### config.mk
export PLATFORM = ihp-sg13g2
export DESIGN_NAME = seq_divider
export DESIGN_NICKNAME = d
export VERILOG_FILES = /design/src/rtl/seq_divider.sv
export SDC_FILE = /design/constraint.sdc
export NUM_CORES = 1
export LEC_CHECK = 0
export ABC_CLOCK_PERIOD_IN_PS = 5000
export BUFFER_PORTS_ARGS = -buffer_cell sg13g2_buf_1
export CORE_MARGIN = 24
export CORE_UTILIZATION = 60
export CTS_CLUSTER_DIAMETER = 200
export CTS_CLUSTER_SIZE = 4
export DETAILED_ROUTE_END_ITERATION = 10
export GPL_TIMING_DRIVEN = 0
export HOLD_SLACK_MARGIN = 0.08
export PLACE_DENSITY = 0.82
export SYNTH_ARGS = -nofsm -noshare
export SYNTH_HDL_FRONTEND = slang
export SYNTH_SLANG_ARGS = --single-unit
### constraint.sdc
create_clock -name clk -period 5 [get_ports clk]
set_input_delay 0 -clock clk [delete_from_list [all_inputs] [get_ports clk]]
set_output_delay 0 -clock clk [all_outputs]
set_load 0.05 [all_outputs]
### src/rtl/seq_divider.sv
// seq_divider: iterative restoring divider, one quotient bit per clock, signed/unsigned with divide-by-zero flag
module seq_divider #(
  parameter int WIDTH = 32
) (
  input  logic             clk,
  input  logic             reset,
  input  logic             start,
  input  logic             signed_op,
  input  logic [WIDTH-1:0] dividend,
  input  logic [WIDTH-1:0] divisor,
  output logic             busy,
  output logic             done,
  output logic [WIDTH-1:0] quotient,
  output logic [WIDTH-1:0] remainder,
  output logic             div_zero
);
  localparam int CW = $clog2(WIDTH);
  typedef enum logic [1:0] {IDLE, CALC, FIX, DONE} state_t;
  state_t state;
  logic [CW-1:0] cnt;
  logic [WIDTH-1:0] rem, qb, dsr, orig;
  logic q_neg, r_neg, dz, a_neg, b_neg;
  logic [WIDTH:0] shifted, diff;
  // operand signs and the trial subtraction of the current step
  always_comb begin
    a_neg = signed_op & dividend[WIDTH-1];
    b_neg = signed_op & divisor[WIDTH-1];
    shifted = {rem, qb[WIDTH-1]};
    diff = shifted - {1'b0, dsr};
  end
  // control FSM and datapath registers; results only change at the fix step
  always_ff @(posedge clk or posedge reset) begin
    if (reset) begin
      state <= IDLE;
      cnt <= '0;
      rem <= '0;
      qb <= '0;
      dsr <= '0;
      orig <= '0;
      q_neg <= 1'b0;
      r_neg <= 1'b0;
      dz <= 1'b0;
      busy <= 1'b0;
      done <= 1'b0;
      quotient <= '0;
      remainder <= '0;
      div_zero <= 1'b0;
    end else begin
      case (state)
        IDLE: if (start) begin
          qb <= a_neg ? -dividend : dividend;
          dsr <= b_neg ? -divisor : divisor;
          orig <= dividend;
          q_neg <= a_neg ^ b_neg;
          r_neg <= a_neg;
          dz <= divisor == '0;
          rem <= '0;
          cnt <= '0;
          busy <= 1'b1;
          state <= CALC;
        end
        CALC: begin
          rem <= diff[WIDTH] ? shifted[WIDTH-1:0] : diff[WIDTH-1:0];
          qb <= {qb[WIDTH-2:0], ~diff[WIDTH]};
          cnt <= cnt + CW'(1);
          if (cnt == CW'(WIDTH - 1)) state <= FIX;
        end
        FIX: begin
          quotient <= dz ? '1 : (q_neg ? -qb : qb);
          remainder <= dz ? orig : (r_neg ? -rem : rem);
          div_zero <= dz;
          done <= 1'b1;
          busy <= 1'b0;
          state <= DONE;
        end
        DONE: begin
          done <= 1'b0;
          state <= IDLE;
        end
        default: state <= IDLE;
      endcase
    end
  end
endmodule

==> impl_metrics.toml, run 1 <==
[logic_synthesis]
synth.area.top_cells = "dfrbpq_1 (42%), o21ai_1 (7.5%), xnor2_1 (6.6%), nand2_1 (6.1%), xor2_1 (4.2%)"
synth_seq_cells = 205
ys_seq_area_share_pct = 41.9
syn-cell-area_um2 = 24000
yosys.cell_types.count = 36
ys_warn_count = 1
synth.avg_cell_area_um2 = 14.7
ys.flop_type = "dfrbpq_1"
yosysTopAreaCell = "dfrbpq_1"
syn_nets = 1701
synthCells = 1633
netlist.area_leader.share_pct = 41.9

[place]
placed_area_um2 = 25800
io_buffers = 131
gp_congestion = 0.535
place_inst = 1880
hpwl_um = 44900

[floorplanning]
n_tap_cell = 0
die_width_um = 248
dieArea_um2 = 61400
die_h_um = 248
core-area_um2 = 39200
start_util_pct = 61.1
pin_count = 135
fp-row-count = 52

[sta]
setup_viol = 0
maxSlewViolCount = 0
tightest_slew_ns = 0.411
slew_headroom_pct = 83.6
post-route-period-util_pct = 62.3
holdWs_ns = 0.258
rsz0062_at_grt = "no"
fmax_mhz = 321
drv_fanout = 0
tns_ns = 0
fin_crit_ns = 3.11
skew_ns = 0.0106
hold_viol_final = 0

[critical_path]
cp_common_cell = "buf_1"
r2r_end = "rem[22]$_DFFE_PP0P_"
worstSetupPathType = "reg2reg"
critPathLaunch = "rem[15]$_DFFE_PP0P_"
reg2reg_slack_ns = 1.89
crit_path_top_delay_cell = "nor4_1"
critical_path.endpoint = "rem[22]$_DFFE_PP0P_"
worst_r2r_path_depth = 18
cp.arrival_ns = 3.29
rr_startpoint = "rem[15]$_DFFE_PP0P_"
critPathRequiredTime_ns = 5.18
cpPeakStageDelay_ns = 0.24
critPathMaxFanout = 8
cp-end-kind = "flop"
start_kind = "flop"
crit_chain = "buf_2, buf_1, nor2b_1, nor4_1, nand4_1, a221oi_1, nor2_1, a21o_1, o21ai_1, nor4_1, nor4_2, buf_4, buf_1, buf_8, buf_1, nor2_1, a22oi_1, nand4_1"

[detailed_routing]
dr.pass1.iters = 4
ant_nets = 0
wl_metal4_um = 6610
dr_total_vias = 13500
wl_metal3_um = 25300
drc = 0
avgRoutedWirePerCell_um = 30.4
vias_per_cell = 6.65
wl_um = 61700
metal2_length_um = 29700
drt_iter0_markers = 1101

[clocking]
clock_sinks = 205
postCtsHoldBufs = 83
htree_levels = 3
cts_resized = 0
clock-root-buffer = "buf_8"
cts_buffer_depth = 3
postCtsSetupBuffers = 0
clkTransAtPathRegs_ns = 0.02
cts_buffers = 61
clk_latency_ns = 0.33
cts_tree = "built"

[power_and_ir_drop]
p_leak_nw = 838
powerDensity_nw_per_um2 = 308
peakVddDrop_mv = 8.28

[grt]
grt.overflow.total = 0
grt_max_degree = 9
antenna_found_initial = 0
grt_pass1_vias = 12600
grt_usage_pct = 13.0
grt_pass1_wl_um = 92800

[cells_and_area]
nNetsFinal = 2094
syn_to_final_growth_pct = 24.7
fin_cells = 2030
fin_util_pct = 76.1
stdcell_area_um2 = 29900
insertedDiodeCount = 0
drive_gt1_share_pct = 5.27

[status]
status = "finished, final reports clean"

[job]
cap_violations = 0

[worst_hold_path]
hold_path_class = "in2async"
## logic make-up after synthesis
group,Yosys count,share of synthesized area (%)
flops,205,41.9
simple gates,607,21.9
mux,40,3.03
xor+xnor,178,10.8
buf+inv,233,7.35
compound gates,370,15.0
## sequential cells by signal (all words and copies together) (netlist names), 2 cells and up
| signal | cells |
|---|---|
| remainder | 32 |
| orig | 32 |
| state | 2 |
| quotient | 32 |
| rem | 32 |
| dsr | 32 |
| qb | 32 |
| cnt | 5 |
## routing by layer
layer | vias to the layer above | global-route usage (%) | share of wire [%]
Metal1 | 6441 | - | -
Metal2 | 6270 | 32.9 | 48
Metal3 | 770 | 18.7 | 41
Metal4 | 16 | 1.90 | 11
Metal5 | - | 0 | 0.10
## cells in the final DEF (no fill, tap or decap), types with 4 or more instances in the layout
cell type | Yosys | layout
a21o_1 | 11 | 11
nand2_1 | 200 | 200
nand3_1 | 33 | 33
nor4_1 | 23 | 23
nand3b_1 | 4 | 4
and3_1 | 8 | 8
a21oi_1 | 76 | 76
buf_16 | 1 | 57
dfrbpq_1 | 205 | 205
buf_2 | 11 | 11
xor2_1 | 69 | 69
mux2_1 | 40 | 40
nor3_1 | 30 | 30
or3_1 | 9 | 9
dlygate4sd3_1 | 0 | 83
nand4_1 | 14 | 14
or4_1 | 7 | 7
xnor2_1 | 109 | 109
nor4_2 | 9 | 9
buf_1 | 111 | 358
a22oi_1 | 71 | 71
nor2_1 | 126 | 126
inv_1 | 96 | 97
buf_8 | 10 | 19
and2_1 | 17 | 17
nor2b_1 | 52 | 52
a221oi_1 | 13 | 13
or2_1 | 14 | 14
nand2b_1 | 53 | 53
o21ai_1 | 198 | 198
## cell type report
class | instances | area [µm²]
clock buffers | 65 | 2750
flip-flops and latches | 205 | 10000
clock inverters | 2 | 12.7
plain buffers | 136 | 1230
inverters | 97 | 530
repair buffers | 330 | 3150
multi-input cells | 1195 | 12200
fillers | 1625 | 9370
## worst min path at each step
stage | startpoint | to | slack, ns
after detailed placement | divisor[0] | dsr[0]$_DFFE_PP0P_ | 0.22
after floorplan | divisor[0] | dsr[0]$_DFFE_PP0P_ | 0.1
after global placement | divisor[0] | dsr[0]$_DFFE_PP0P_ | 0.21
final | reset | remainder[16]$_DFFE_PP0P_ | 0.26
after global routing | reset | remainder[16]$_DFFE_PP0P_ | 0.25
after CTS | reset | remainder[16]$_DFFE_PP0P_ | 0.24
## critical path, delay by kind of cell, from the launching register on
kind            cells  cell delay [ns]
simple gates        8             1.25
buf+inv             6             0.93
compound gates      4             0.62
flops               1             0.16
## through the flow
step	setup WS, ns	power, W
6_report	1.89	0.00921
3_5_place_dp	1.96	0.00661
2_1_floorplan	1.32	0.00587
4_1_cts	1.94	0.00909
3_3_place_gp	0.0691	0.00642
5_1_grt	1.66	0.00965
## cells in the mapped netlist (8+ instances only)
master,instances
a21o_1,11
a21oi_1,76
a221oi_1,13
a22oi_1,71
and2_1,17
and3_1,8
buf_1,111
buf_2,11
buf_8,10
dfrbpq_1,205
inv_1,96
mux2_1,40
nand2_1,200
nand2b_1,53
nand3_1,33
nand4_1,14
nor2_1,126
nor2b_1,52
nor3_1,30
nor4_1,23
nor4_2,9
o21ai_1,198
or2_1,14
or3_1,9
xnor2_1,109
xor2_1,69
## where the power goes
part / switching [W] / internal (W)
Clock: 0.000669 / 0.00174
Sequential: 0.000247 / 0.00304
Combinational: 0.00198 / 0.00153
Total: 0.00290 / 0.00631
Note: power is estimated with default switching activity, not from simulation.
==> run 2, diff against run 1 <==
- ABC_AREA: not set -> 1
- ABC_CLOCK_PERIOD_IN_PS: 5000 -> 3220
- PLACE_DENSITY: 0.82 -> 0.83
- clock period: 5 -> 3.22 ns (I/O delays scaled with it)
==> impl_metrics.toml, run 2 <==
[critical_path]
worst_r2r_path_depth = 45
critPathLaunch = "rem[0]$_DFFE_PP0P_"
cp.arrival_ns = 3.72
cpPeakStageDelay_ns = 0.20
critPathTopFamily = "simple AND/OR/NAND/NOR gates"
critical_path.endpoint = "rem[9]$_DFFE_PP0P_"
crit_buf_inv = 6
rr_startpoint = "rem[0]$_DFFE_PP0P_"
r2r_end = "rem[9]$_DFFE_PP0P_"
cp_num_cells = 45
reg2reg_slack_ns = -0.30
critPathMaxFanout = 8
crit_path_top_delay_cell = "dfrbpq_2"
cp-end-kind = "flop"
critPathRequiredTime_ns = 3.42
worstSetupPathType = "reg2reg"
cp_common_cell = "nand2_2"
start_kind = "flop"

[sta]
fmax_mhz = 284
finalWorstSetupSlack_ns = -0.302
hold_viol_final = 0
slew_headroom_pct = 87.2
tightest_slew_ns = 0.321
maxSlewViolCount = 0
fin_crit_ns = 3.52
holdWs_ns = 0.212
post-route-period-util_pct = 109
skew_ns = 0.0140
tns_ns = -8.34
setup_viol = 38
drv_fanout = 0
rsz0062_at_grt = "yes"

[floorplanning]
fp-row-count = 50
n_tap_cell = 0
die_width_um = 243
pin_count = 135
start_util_pct = 61.9
dieArea_um2 = 59000
die_h_um = 243
core-area_um2 = 36800

[detailed_routing]
drt_iter0_markers = 1172
avgRoutedWirePerCell_um = 30.5
wl_metal4_um = 9020
metal2_length_um = 31000
ant_nets = 0
wl_metal3_um = 24700
dr_total_vias = 13700
drc = 0
wl_um = 64900
dr.pass1.iters = 5
vias_per_cell = 6.46

[clocking]
cts_buffer_depth = 3
cts_tree = "built"
htree_levels = 3
clock-root-buffer = "buf_8"
clk_latency_ns = 0.33
clock_sinks = 205
cts_buffers = 61
clkTransAtPathRegs_ns = 0.02

[cells_and_area]
fin_cells = 2127
final_common_cell = "buf_1"
drive_gt1_share_pct = 13.3
insertedDiodeCount = 0
fin_util_pct = 83.3
n_fill_cell = 1180
final_cell_mix = "buf_1 (483), dfrbpq_1 (199), inv_1 (160), nor2_1 (158)"
nNetsFinal = 2191
syn_to_final_growth_pct = 34.6

[power_and_ir_drop]
peakVddDrop_mv = 13.6
powerDensity_nw_per_um2 = 509
p_leak_nw = 712

[status]
status = "finished with violations"
violations = "setup timing"

[logic_synthesis]
synth.most_common_cell = "dfrbpq_1"
yosysTopAreaCell = "dfrbpq_1"
ys.flop_type = "dfrbpq_1"
syn_nets = 1595
syn-cell-area_um2 = 22800
synthCells = 1527
ys_seq_area_share_pct = 44.1
synth_seq_cells = 205
ys_warn_count = 1
synth.avg_cell_area_um2 = 14.9
synth_common_cells = "dfrbpq_1 (205), nor2_1 (167), inv_1 (165)"
synth.area.top_cells = "dfrbpq_1 (44%), xnor2_1 (6.7%), o21ai_1 (5.7%), nor2_1 (5.3%), nand2_1 (5.1%)"
yosys.cell_types.count = 33
netlist.area_leader.share_pct = 44.1

[grt]
grt_max_degree = 11
grt_usage_pct = 13.7
grt_pass1_wl_um = 92600
grt.overflow.total = 0
grt_pass1_vias = 12400
antenna_found_initial = 0

[place]
io_buffers = 134
gp_congestion = 0.502
place_inst = 1765
hpwl_um = 42200

[job]
cap_violations = 0

[worst_hold_path]
holdPathStages = 7
hold_path_class = "in2reg"
## run 2: repair_timing
item / in CTS / in global routing
setup buffers: 105 / 134
cloned: 0 / 0
pin swaps: 11 / 43
gates resized for setup: 38 / 44
endpoints found under the hold margin: 100 / 3
hold buffers: 82 / 3
endpoints found under the setup margin: 35 / 57
## run 2: where the power goes
part	switching (W)	total [W]	internal [W]
combinational	0.00374	0.00626	0.00252
sequential	0.000568	0.00562	0.00506
clock	0.00104	0.00375	0.00271
## run 2: per-layer routing
layer / track usage [%] / vias to the layer above / part of all wire (%)
Metal2: 35.4 / 6241 / 48
Metal3: 18.5 / 1077 / 38
Metal5: 0.0177 / - / 0.14
Metal4: 3.08 / 29 / 14
Metal1: - / 6399 / -
## run 2: through the flow
step | instance area (µm²) | power (W) | setup slack (ns)
2_1_floorplan | 22800 | 0.00928 | 0.338
3_3_place_gp | 23800 | 0.0103 | -0.0290
3_5_place_dp | 24500 | 0.0107 | -0.755
4_1_cts | 29700 | 0.0151 | -0.165
5_1_grt | 30700 | 0.0163 | -0.542
6_report | 30700 | 0.0156 | -0.302
## run 2: how the worst min path moves through the flow
stage | end | start
floorplan | q_neg$_DFFE_PP0P_ | divisor[31]
global placement | dsr[0]$_DFFE_PP0P_ | divisor[0]
detailed placement | dsr[0]$_DFFE_PP0P_ | divisor[0]
CTS | rem[26]$_DFFE_PP0P_ | reset
global route | dsr[4]$_DFFE_PP0P_ | divisor[0]
finish | dsr[4]$_DFFE_PP0P_ | divisor[0]
## run 2: cell type report
type                            instances  area (µm²)  area share (%)
Multi-Input combinational cell       1055       10500            34.2
Sequential cell                       205       10100            32.8
Timing Repair Buffer                  534        4900            16.0
Clock buffer                           65        2750            8.97
Buffer                                 87        1410            4.61
Inverter                              179        1060            3.45
Clock inverter                          2        12.7          0.0414
## run 2: cell families (layout without fill, tap and decap cells)
family / count (synthesis) / count (layout) / synth area share [%]
compound gates: 359 / 359 / 15.4
xor+xnor: 122 / 122 / 7.77
buf+inv: 267 / 867 / 10.7
flops: 205 / 205 / 44.1
mux: 13 / 13 / 1.03
simple gates: 561 / 561 / 21.0
## run 2: worst min-delay path, stage by stage
cell and delay [ns]:
buf_1 0.08, inv_4 0.03, nand3b_1 0.07, nand2b_2 0.12, nand2_1 0.07, xor2_1 0.08
a21oi_1 0.06
==> run 3, diff against run 2 <==
- SETUP_SLACK_MARGIN: not set -> 0.5
==> impl_metrics.toml, run 3 (synthesized netlist as in run 2, its figures left out) <==
[sta]
tightest_slew_ns = 0.352
post-route-period-util_pct = 147
skew_ns = 0.0266
tns_ns = -47.18
fmax_mhz = 211
finalWorstSetupSlack_ns = -1.52
hold_viol_final = 0
drv_fanout = 0
setup_viol = 45
slew_headroom_pct = 85.9
rsz0062_at_grt = "yes"
maxSlewViolCount = 0
fin_crit_ns = 4.74

[cells_and_area]
nNetsFinal = 2394
fin_util_pct = 89.3
final_cell_mix = "buf_1 (593), dfrbpq_1 (198), nor2_1 (148), inv_1 (146), o21ai_1 (143)"
insertedDiodeCount = 0
syn_to_final_growth_pct = 44.3
drive_gt1_share_pct = 18.5
final_common_cell = "buf_1"
n_fill_cell = 879

[floorplanning]
pin_count = 135
fp-row-count = 50
dieArea_um2 = 59000
n_tap_cell = 0
core-area_um2 = 36800
die_width_um = 243
die_h_um = 243
start_util_pct = 61.9

[grt]
grt_max_degree = 11
grt_pass1_vias = 13700
grt.overflow.total = 0
grt_pass1_wl_um = 107000
grt_usage_pct = 16.1
antenna_found_initial = 0

[critical_path]
cpPeakStageDelay_ns = 0.20
critPathRequiredTime_ns = 3.43
cp-end-kind = "flop"
critPathMaxFanout = 3
cp_common_cell = "buf_1"
rr_startpoint = "rem[0]$_DFFE_PP0P_"
critPathLaunch = "rem[0]$_DFFE_PP0P_"
start_kind = "flop"
cp.arrival_ns = 4.96
worstSetupPathType = "reg2reg"
crit_path_top_delay_cell = "dfrbpq_2"

[job]
cap_violations = 0

[power_and_ir_drop]
powerDensity_nw_per_um2 = 536
total_power_w = 0.0176
p_leak_nw = 645
peakVddDrop_mv = 8.21

[status]
status = "finished with violations"
violations = "setup timing"

[clocking]
cts_buffers = 61
clkTransAtPathRegs_ns = 0.03
clk_latency_ns = 0.35
clock-root-buffer = "buf_8"
clock_sinks = 205
cts_buffer_depth = 3
cts_tree = "built"
htree_levels = 3

[detailed_routing]
metal2_length_um = 36100
avgRoutedWirePerCell_um = 40.6
vias_per_cell = 7.48
wl_um = 94600
drt_iter0_markers = 2770
wl_metal4_um = 25300
dr.pass1.iters = 7
dr_total_vias = 17400
drc = 0
wl_metal3_um = 32000
ant_nets = 0

[worst_hold_path]
hold_path_class = "in2reg"
hold_start = "divisor[4]"

[place]
gp_congestion = 0.503
pre_cts_ws_ns = -0.608
hpwl_um = 41500
io_buffers = 134
run 3: through the flow:
step	area (µm²)	hold slack, ns	instances
after floorplan	22900	0.0814	1527
after global placement	23900	0.197	1661
after detailed placement	24600	0.211	1766
after CTS	30600	0.0959	2123
after global routing	32900	0.158	2330
final	32900	0.140	2330
run 3: cell type report:
class                           count  area, µm²  share of cell area [%]
Buffer                             88       1440                    4.37
Clock buffer                       65       2750                    8.37
Clock inverter                      2       12.7                  0.0386
Inverter                          179       1090                    3.33
Multi-Input combinational cell   1055      10600                    32.3
Sequential cell                   205      10100                    30.6
Timing Repair Buffer              736       6910                    21.0
run 3: power breakdown:
part / internal (W) / switching [W] / total, W
Combinational: 0.00311 / 0.00488 / 0.00799
Clock: 0.00271 / 0.00118 / 0.00388
Sequential: 0.00506 / 0.000696 / 0.00575
Total: 0.0109 / 0.00675 / 0.0176
run 3: path summary, 6_finish.rpt:
kind,cells after the start,slack [ns],endpoint
min in group asynchronous,4,0.29,rem[26]$_DFFE_PP0P_
max in group asynchronous,6,2.27,rem[1]$_DFFE_PP0P_
max,52,-1.52,rem[10]$_DFFE_PP0P_
min reg2reg,2,0.29,quotient[4]$_DFFE_PP0P_
min,5,0.14,dsr[5]$_DFFE_PP0P_
max reg2reg,52,-1.52,rem[10]$_DFFE_PP0P_
run 3: timing repair:
action / 4_1_cts / 5_1_grt
pin swaps: 37 / 78
setup buffers: 211 / 202
hold buffers: 79 / 4
setup endpoints to repair: 51 / 75
hold endpoints to repair: 100 / 5
resized for setup: 64 / 193
run 3: metal layers:
metal | part of all wire (%) | vias to the layer above | track usage (%)
Metal1 | - | 6800 | -
Metal2 | 38 | 7779 | 40.7
Metal3 | 34 | 2542 | 20.3
Metal4 | 27 | 307 | 6.31
Metal5 | 1.4 | - | 0
run 3: worst max-delay path: cells and delay by family, from the launching register on:
kind / cells / cell delay, ns
buf+inv: 38 / 2.89
simple gates: 13 / 1.41
flops: 1 / 0.20
compound gates: 1 / 0.07
